### src/rtl/mips_pkg.sv
// Shared pipeline types: register-index width, the hard-wired zero register and
// the per-stage hazard slot record tracked by the scoreboard.
package mips_pkg;

    localparam int REG_W = 5;
    localparam logic [REG_W-1:0] REG_ZERO = 5'd0;

    typedef struct packed {
        logic             v;
        logic [REG_W-1:0] rd;
        logic             rw;
        logic             load;
    } hazard_slot_t;

    localparam hazard_slot_t SLOT_EMPTY = '0;

endpackage

### src/rtl/sat_counter.sv
// Saturating up-counter with synchronous active-low clear; holds at all-ones.
// One-cycle update latency; no backpressure.
module sat_counter #(
    parameter int W = 16
) (
    input  logic         clk,
    input  logic         clr_n,
    input  logic         inc,
    output logic [W-1:0] count
);

    always_ff @(posedge clk) begin
        if (!clr_n) begin
            count <= '0;
        end else if (inc && (count != {W{1'b1}})) begin
            count <= count + 1'b1;
        end
    end

endmodule

### src/rtl/hazard_scoreboard.sv
// ID-stage stall unit: load-use and data-memory-wait detection over EX/MEM slots.
// Control outputs are combinational; slots and counters update on the next edge.
module hazard_scoreboard
    import mips_pkg::*;
#(
    parameter int CNT_W = 16
) (
    input  logic             clk_i,
    input  logic             rst_n_i,
    input  logic             ID_valid_i,
    input  logic [REG_W-1:0] ID_Rs_i,
    input  logic [REG_W-1:0] ID_Rt_i,
    input  logic             ID_use_rs_i,
    input  logic             ID_use_rt_i,
    input  logic [REG_W-1:0] ID_Rd_i,
    input  logic             ID_rw_i,
    input  logic             ID_memread_i,
    input  logic             flush_i,
    input  logic             MEM_ready_i,
    output logic             PC_write_o,
    output logic             IFID_write_o,
    output logic             IDEX_bubble_o,
    output logic             pipe_freeze_o,
    output logic [CNT_W-1:0] lu_stall_cnt_o,
    output logic [CNT_W-1:0] mem_stall_cnt_o
);

    hazard_slot_t ex_q, mem_q;
    hazard_slot_t ex_d, mem_d;

    logic live;
    logic ex_load_hazard;
    logic rs_hit, rt_hit;
    logic lu, freeze;
    logic lu_inc, mem_inc;

    assign live           = ID_valid_i & ~flush_i;
    assign ex_load_hazard = ex_q.v & ex_q.load & ex_q.rw & (ex_q.rd != REG_ZERO);
    assign rs_hit         = ID_use_rs_i & (ID_Rs_i == ex_q.rd);
    assign rt_hit         = ID_use_rt_i & (ID_Rt_i == ex_q.rd);
    assign lu             = live & ex_load_hazard & (rs_hit | rt_hit);
    assign freeze         = ~MEM_ready_i & mem_q.v;

    always_comb begin
        ex_d          = ex_q;
        mem_d         = mem_q;
        PC_write_o    = 1'b1;
        IFID_write_o  = 1'b1;
        IDEX_bubble_o = ~live;
        pipe_freeze_o = 1'b0;

        if (!rst_n_i) begin
            PC_write_o    = 1'b0;
            IFID_write_o  = 1'b0;
            IDEX_bubble_o = 1'b1;
        end else if (freeze) begin
            PC_write_o    = 1'b0;
            IFID_write_o  = 1'b0;
            IDEX_bubble_o = 1'b0;
            pipe_freeze_o = 1'b1;
        end else if (lu) begin
            // The load moves on to MEM, where forwarding covers the next cycle.
            PC_write_o    = 1'b0;
            IFID_write_o  = 1'b0;
            IDEX_bubble_o = 1'b1;
            mem_d         = ex_q;
            ex_d          = SLOT_EMPTY;
        end else begin
            mem_d      = ex_q;
            ex_d.v     = live;
            ex_d.rd    = ID_Rd_i;
            ex_d.rw    = ID_rw_i & live;
            ex_d.load  = ID_memread_i & live;
        end
    end

    always_ff @(posedge clk_i) begin
        if (!rst_n_i) begin
            ex_q  <= SLOT_EMPTY;
            mem_q <= SLOT_EMPTY;
        end else begin
            ex_q  <= ex_d;
            mem_q <= mem_d;
        end
    end

    assign lu_inc  = rst_n_i & lu & ~freeze;
    assign mem_inc = rst_n_i & freeze;

    sat_counter #(.W(CNT_W)) u_lu_cnt (
        .clk   (clk_i),
        .clr_n (rst_n_i),
        .inc   (lu_inc),
        .count (lu_stall_cnt_o)
    );

    sat_counter #(.W(CNT_W)) u_mem_cnt (
        .clk   (clk_i),
        .clr_n (rst_n_i),
        .inc   (mem_inc),
        .count (mem_stall_cnt_o)
    );

endmodule

### config.mk
export PLATFORM = ihp-sg13g2
export DESIGN_NAME = hazard_scoreboard
export DESIGN_NICKNAME = d
export VERILOG_FILES = /design/src/rtl/mips_pkg.sv /design/src/rtl/sat_counter.sv /design/src/rtl/hazard_scoreboard.sv
export SDC_FILE = /design/constraint.sdc
export NUM_CORES = 1
export LEC_CHECK = 0
export BUFFER_PORTS_ARGS = -buffer_cell sg13g2_buf_1
export CORE_MARGIN = 24
export CORE_UTILIZATION = 55
export DETAILED_ROUTE_END_ITERATION = 8
export PLACE_DENSITY = 0.87
export SKIP_LAST_GASP = 1
export SLEW_MARGIN = 10
export SYNTH_ARGS = -nofsm -noshare
export SYNTH_HDL_FRONTEND = slang
export SYNTH_SLANG_ARGS = --single-unit
### constraint.sdc
create_clock -name clk_i -period 1.4 [get_ports clk_i]
set_input_delay 0.28 -clock clk_i [delete_from_list [all_inputs] [get_ports clk_i]]
set_output_delay 0.28 -clock clk_i [all_outputs]
set_load 0.005 [all_outputs]
==> summary.md, run 1 <==
| Metric | Value |
|---|---|
| Area share of xor/xnor cells in the synthesized design | `0.0530` |
| Largest net degree at the start of global routing | `9` |
| ANT nets after route | `0` |
| Synth Flop Type | `dfrbpq_1` |
| Design Area, Final | `around 5700 µm²` |
| DR pass1 iterations | `4` |
| Starting Density | `0.594` |
| CTS tree | `done` |
| Relative slew slack | `0.899` |
| Post-synth top cells | `dfrbpq_1 (41), nor2_1 (28), nand2_1 (27)` |
| Register area share after synthesis | `0.458` |
| Post-synthesis mux area share | `0.0497` |
| CP Data Required Time | `around 1.1 ns` |
| Critical R2R Launch | `ex_q[4]$_SDFFE_PN0N_` |
| Crit path launch | `ex_q[4]$_SDFFE_PN0N_` |
| CP max-delay cell | `dfrbpq_2` |
| Max Clk Rate | `about 640 MHz` |
| Post-synthesis instance total | `between 200 and 300` |
| Global route total overflow | `0` |
| Reg clk slew, reported paths | `~0.05 ns` |
| Worst-Margin Slew | `0.254 ns` |
| DRC viols | `0` |
| Failing checks | `setup timing` |
| First-pass GRT wire length | `15.9 mm` |
| Cts hold-fix bufs | `0` |
| Gpl congestion | `0.520` |
| Post-DR wirelength/cell | `23.8 µm` |
| Vias | `2490` |
| CP Max Fanout | `4` |
| Yosys top cell by area | `dfrbpq_1` |
| Number of synthesized register bits | `slightly above 40` |
| Critical Path, Cell by Cell | `xor2_1, nor4_2, a22oi_1, buf_2, o21ai_1, nor2_2, buf_1` |
| Number of port buffers | `59` |
| Die X | `137 µm` |
| CTS Sinks | `41` |
| Vias in the first global route | `2489` |
| Hpwl dp | `approximately 7.6 mm` |
| Clk Latency, worst-skew pair | `0.23 ns` |
| Hold_ws | `0.216 ns` |
| Compound-Gate Fraction of Synth Area | `0.0774` |
| # Max-Cap Violations | `0` |
| Clock Tree Root | `buf_4` |
| Die area | `18800 µm²` |
| Initial drt markers | `~180` |
| CP Data Arrival Time | `1.28 ns` |
| Final wirelength | `between 10 and 15 mm` |
| Tot GR Track Use | `0.0720` |
| Placed inst area | `5270 µm²` |
| Worst path top cell family by delay | `compound AO/OA/AOI/OAI gates` |
| CTS H-tree depth | `3` |
| Synthesized cell area | `4380 µm²` |
| Top-count cell post-synth | `dfrbpq_1` |
| Largest family of logic cells by synthesized area | `simple AND/OR/NAND/NOR gates` |
| Share of cells above drive strength 1 | `0.0822` |
| Fin crit period | `~1.6 ns` |
| Leakage | `132 nW` |
| Ports | `60` |
| Core box area | `7380 µm²` |
| CTS Buffer Depth | `2` |
| Util after Layout | `0.766` |
| CP startpoint kind | `register` |
| Final hold vios | `0` |
| Avg Inst Size Synth | `15.6 µm²` |
| Simple-gate share of the synthesized area | `0.325` |
| Die height | `approximately 140 µm` |
| Layout area overhead | `29.1%` |
| Peak VDD IR | `between 4 and 5 mV` |
| Worst hold path class | `input pin to register` |
| Max-fanout violation count | `0` |
| Kind of critical path | `register to primary output` |
| TritonCTS Buffers | `9` |
| Tot Pwr | `between 2 and 2.5 mW` |
| Yosys warns | `1` |
| Pwr per Cell Area | `400 nW/µm²` |
| Min setup slack post-route | `-0.159 ns` |
| Initial antenna violation count | `0` |
| Final setup fails | `3` |
| Status | `finished, violations left` |
| Hold path startpoint | `ID_Rd_i[1]` |
| Synth top area share | `0.458` |
| Ant. Diodes | `0` |
| Cell variety after synth | `30` |
| Crit share post-route | `1.11` |
| # Taps | `0` |
| Buf/Inv on CP | `2` |
| Clock Skew | `0.00603 ns` |
| Slew Limit Fails | `0` |
| CP max stage delay | `0.21 ns` |
| Row count | `22` |
| Setup crit end kind | `primary output` |
| Via-to-Cell Ratio | `between 5 and 6` |
| DP Worst Slack | `-0.0849 ns` |
| Final #Nets | `445` |
| RSZ-0062 raised after global routing | `true` |
| Area contributors post-synth | `dfrbpq_1 (46%), mux2_1 (5.0%), o21ai_1 (4.8%)` |
[power by group]
group          switching [mW]  internal (mW)  total [mW]
sequential            0.00811           1.60        1.60
combinational          0.0782         0.0503       0.129
clock                   0.281          0.251       0.532
[what timing repair did]
action / in CTS / in global routing
setup buffers: 9 / 4
pin swaps: 7 / 2
endpoints found under the hold margin: 0 / 0
endpoints found under the setup margin: 3 / 27
gates resized for setup: 9 / 14
[layout make-up]
class                   count  area (µm²)
clock buffers               9         131
clock inverters             7        38.1
fillers                   331        1730
inverters                  10        56.2
multi-input cells         217        2330
flip-flops and latches     41        2020
tie cells                  41         298
repair buffers            101         786
[placed cells by master (no fill, tap or decap), drive strengths merged, types with 6 or more instances in the layout]
master	n
nor3	10
o21ai	23
nand3	11
a21oi	10
tiehi	41
buf	110
and2	22
xor2	12
dfrbpq	41
nor4	14
nor2	28
nand4	12
nand2	28
mux2	12
and4	6
inv	17
[through the flow]
| stage | std cells | setup TNS, ns |
|---|---|---|
| final | 426 | -0.450 |
| after global routing | 426 | -2.13 |
| after CTS | 427 | -0.650 |
| after detailed placement | 402 | -0.969 |
| after global placement | 402 | -0.312 |
| after floorplan | 321 | 0 |
[final timing paths]
check	endpoint	slack, ns	cells past startpoint
max	PC_write_o	-0.16	7
min	ex_q[3]$_SDFFE_PN0N_	0.22	3
max reg2reg	u_lu_cnt.count[10]$_SDFFE_PN0P_	0.01	8
min reg2reg	u_mem_cnt.count[8]$_SDFFE_PN0P_	0.31	2
[logic make-up (layout without fill, tap and decap cells)]
family | count (synthesis) | count (layout)
AO/OA/AOI/OAI | 36 | 36
other | 1 | 41
AND/OR/NAND/NOR | 153 | 153
buffers and inverters | 22 | 127
flip-flops | 41 | 41
XOR/XNOR | 16 | 16
multiplexers | 12 | 12
[state kept, by name, summed over array words and instances, names as in the netlist]
name and flops:
u_lu_cnt.count 16, u_mem_cnt.count 16, ex_q 8, mem_q 1
[tightest hold or removal path: cells and delay by family]
kind	cells	cell delay [ns]
AO/OA/AOI/OAI	1	0.05
buffers and inverters	1	0.05
AND/OR/NAND/NOR	1	0.03
[routing by layer]
metal / part of all wire / up-vias / wire length (µm) / global-route usage
Metal1: - / 1268 / - / -
Metal2: 0.52 / 1126 / 5280 / 0.184
Metal3: 0.43 / 96 / 4330 / 0.111
Metal4: 0.050 / 0 / 502 / 0.00189
Metal5: 0 / - / 0 / 0
(Power assumes the default switching activity.)
==> run 2, diff against run 1 <==
--- a/config.mk
+++ b/config.mk
@@ -7,9 +7,10 @@
 export LEC_CHECK = 0
 export BUFFER_PORTS_ARGS = -buffer_cell sg13g2_buf_1
 export CORE_MARGIN = 24
-export CORE_UTILIZATION = 55
+export CORE_UTILIZATION = 50
 export DETAILED_ROUTE_END_ITERATION = 8
-export PLACE_DENSITY = 0.87
+export GPL_TIMING_DRIVEN = 0
+export PLACE_DENSITY = 0.8
 export SKIP_LAST_GASP = 1
 export SLEW_MARGIN = 10
 export SYNTH_ARGS = -nofsm -noshare
==> run 2 against run 1 <==
Effect of this change:
- the run still ends with setup timing unresolved
- via count down 0.20%
- total power rose by 0.37%
- first-iteration DRC count increased by 10%
- die area increased by 6.5%
- global-route usage is 0.27 points lower
- critical endpoint is now IDEX_bubble_o
- highest routed layer is now Metal5
==> summary.md, run 2 (same netlist as run 1, synthesis figures left out) <==
| Metric | Value |
|---|---|
| Pwr per Cell Area | `395 nW/µm² (was 400 nW/µm²)` |
| Clk Latency, worst-skew pair | `0.23 ns (about the same)` |
| Final wirelength | `10.2 mm (was 10.1 mm)` |
| Pint | `1.90 mW (about the same)` |
| CP Data Arrival Time | `1.28 ns (about the same)` |
| DRC viols | `0 (unchanged)` |
| R2r setup slk | `0.03 ns (was 0.01 ns)` |
| Starting Density | `0.516 (was 0.594)` |
| DP Worst Slack | `-0.434 ns (was -0.0849 ns)` |
| Sw frac | `0.163 (was 0.162)` |
| Initial antenna violation count | `0 (unchanged)` |
| Combinational share of power | `0.060 (was 0.057)` |
| Largest net degree at the start of global routing | `9 (unchanged)` |
| CTS Buffer Depth | `2 (unchanged)` |
| Worst R2R Path Depth | `6 (was 8)` |
| Via-to-Cell Ratio | `5.65 (was 5.85)` |
| CTS H-tree depth | `3 (unchanged)` |
| Hpwl dp | `7.70 mm (was 7.61 mm)` |
| Kind of critical path | `register to primary output (unchanged)` |
| Core box area | `8490 µm² (was 7380 µm²)` |
| Cts hold-fix bufs | `0 (unchanged)` |
| CP max stage delay | `0.21 ns (about the same)` |
| Post-DR wirelength/cell | `23.1 µm (was 23.8 µm)` |
| Switch Pwr | `0.370 mW (was 0.367 mW)` |
| Relative slew slack | `0.893 (was 0.899)` |
| Initial drt markers | `195 (was 177)` |
| Die height | `142 µm (was 137 µm)` |
| Highest-count cells in the layout ignoring fill and taps | `buf_1 (101), tiehi (41), dfrbpq_1 (35), nand2_1 (27), nor2_1 (25) (was buf_1 (94), tiehi (41), dfrbpq_1 (36), nor2_1 (27), nand2_1 (27))` |
| Vias | `2485 (was 2490)` |
| Crit share post-route | `1.12 (was 1.11)` |
| Fin crit period | `1.56 ns (about the same)` |
| CP Max Fanout | `4 (unchanged)` |
| # Taps | `0 (unchanged)` |
| Final hold vios | `0 (unchanged)` |
| First-pass GRT wire length | `15.3 mm (was 15.9 mm)` |
| Min setup slack post-route | `-0.164 ns (was -0.159 ns)` |
| Hold path startpoint | `ID_memread_i (was ID_Rd_i[1])` |
| Biggest regs | `u_lu_cnt.count x16, u_mem_cnt.count x16, ex_q x8 (unchanged)` |
| Global route total overflow | `0 (unchanged)` |
| Worst path top cell family by delay | `compound AO/OA/AOI/OAI gates (unchanged)` |
| Hold Path Depth | `3 (unchanged)` |
| Filler cells | `425 (was 331)` |
| WL Metal2 | `5.69 mm (was 5.28 mm)` |
| Commonest non-fill, non-tap cell in the layout | `buf_1 (unchanged)` |
| Ports | `60 (unchanged)` |
| Worst hold path class | `input pin to register (unchanged)` |
| Buf/Inv on CP | `2 (unchanged)` |
| Hold Path End | `ex_q[0]$_SDFFE_PN0N_ (was ex_q[3]$_SDFFE_PN0N_)` |
| Die X | `142 µm (was 137 µm)` |
| Number of port buffers | `59 (unchanged)` |
| Peak VDD IR | `4.07 mV (was 4.66 mV)` |
| Max Clk Rate | `639 MHz (was 642 MHz)` |
| WL Metal3 | `3.84 mm (was 4.33 mm)` |
| Final #Nets | `459 (was 445)` |
| Tot GR Track Use | `0.0692 (was 0.0720)` |
| Clock Tree Root | `buf_4 (unchanged)` |
| Gpl congestion | `0.508 (was 0.520)` |
| Ant. Diodes | `0 (unchanged)` |
| CP max-delay cell | `dfrbpq_2 (unchanged)` |
| Failing checks | `setup timing (unchanged)` |
| Max-fanout violation count | `0 (unchanged)` |
| Final setup fails | `3 (unchanged)` |
| Critical R2R Launch | `u_lu_cnt.count[3]$_SDFFE_PN0P_ (was ex_q[4]$_SDFFE_PN0N_)` |
| Hold_ws | `0.209 ns (was 0.216 ns)` |
| RSZ-0062 raised after global routing | `true (unchanged)` |
| Status | `finished, violations left (unchanged)` |
| CP Data Required Time | `1.12 ns (about the same)` |
| Critical path's most frequent cell | `buf_2` |
| Vias in the first global route | `2401 (was 2489)` |
| Slew Limit Fails | `0 (unchanged)` |
| Worst-Margin Slew | `0.268 ns (was 0.254 ns)` |
| Clock Skew | `0.00781 ns (was 0.00603 ns)` |
| # Max-Cap Violations | `0 (unchanged)` |
| CP startpoint kind | `register (unchanged)` |
| Critical Path, Cell by Cell | `xor2_1, nor4_2, a22oi_1, buf_2, o21ai_1, and2_1, buf_2 (was xor2_1, nor4_2, a22oi_1, buf_2, o21ai_1, nor2_2, buf_1)` |
| Reg clk slew, reported paths | `0.04 ns (was 0.05 ns)` |
| Worst reg2reg endpoint | `u_lu_cnt.count[11]$_SDFFE_PN0P_ (was u_lu_cnt.count[10]$_SDFFE_PN0P_)` |
| Path length in cells of the critical path | `7 (unchanged)` |
| Setup crit end kind | `primary output (unchanged)` |
| Seq pwr share | `0.706 (was 0.708)` |
| Metal4 WL post-DR | `556 µm (was 502 µm)` |
| CTS Sinks | `41 (unchanged)` |
| Row count | `24 (was 22)` |
| ANT nets after route | `0 (unchanged)` |
| Crit path launch | `ex_q[2]$_SDFFE_PN0N_ (was ex_q[4]$_SDFFE_PN0N_)` |
| Layout area overhead | `31.3% (was 29.1%)` |
| TritonCTS Buffers | `9 (unchanged)` |
| CTS tree | `done (unchanged)` |
| DR pass1 iterations | `4 (unchanged)` |
| Die area | `20100 µm² (was 18800 µm²)` |
| Leakage | `196 nW (was 132 nW)` |
| Clock power share | `0.234 (was 0.235)` |
| Share of cells above drive strength 1 | `0.100 (was 0.0822)` |
run 2: area by class of cell:
class | count | area [µm²] | area share
sequential | 41 | 2020 | 0.351
inverter | 10 | 56.2 | 0.00977
timing repair buffer | 103 | 786 | 0.137
clock buffer | 9 | 131 | 0.0227
clock inverter | 7 | 38.1 | 0.00662
tie | 41 | 298 | 0.0517
multi-input combinational | 217 | 2330 | 0.404
buffer | 12 | 99.8 | 0.0173
run 2: worst max path at each step:
stage                         end  slack [ns]
floorplan              PC_write_o        0.04
global placement       PC_write_o       -0.30
detailed placement     PC_write_o       -0.43
CTS                 IDEX_bubble_o       -0.21
global route           PC_write_o       -0.23
finish              IDEX_bubble_o       -0.16
run 2: worst reg2reg max path, delay by kind of cell (launching register included):
| family | cells | stage delay [ns] |
|---|---|---|
| multiplexers | 1 | 0.19 |
| AO/OA/AOI/OAI | 1 | 0.18 |
| buffers and inverters | 1 | 0.13 |
| flip-flops | 1 | 0.24 |
| AND/OR/NAND/NOR | 3 | 0.52 |
run 2: metal layers:
metal | GRT usage | vias up | share of wire
Metal5 | 0 | - | 0.0063
Metal2 | 0.193 | 1091 | 0.56
Metal4 | 0.00328 | 4 | 0.055
Metal1 | - | 1297 | -
Metal3 | 0.0932 | 93 | 0.38
run 2: power by group through the flow:
stage	logic [mW]	registers (mW)	clock network, mW
after global placement	0.0997	1.62	0
after CTS	0.126	1.60	0.547
after global routing	0.151	1.60	0.590
final	0.136	1.60	0.533
after floorplan	0.0677	1.62	0
after detailed placement	0.109	1.62	0
run 2: through the flow:
stage / area, µm² / instances / power (mW) / util / TNS, ns
after detailed placement: 5200 / 393 / 1.73 / 0.612 / -4.47
after global placement: 5100 / 380 / 1.72 / 0.601 / -0.881
after floorplan: 4670 / 321 / 1.69 / - / 0
after global routing: 5760 / 440 / 2.34 / 0.678 / -0.789
after CTS: 5580 / 424 / 2.28 / 0.657 / -0.874
final: 5760 / 440 / 2.27 / 0.678 / -0.455
run 2: repair_timing:
item / 4_1_cts / 5_1_grt
setup buffers: 15 / 18
endpoints found under the setup margin: 19 / 27
cloned: 0 / 0
pin swaps: 9 / 19
gates resized for setup: 25 / 15
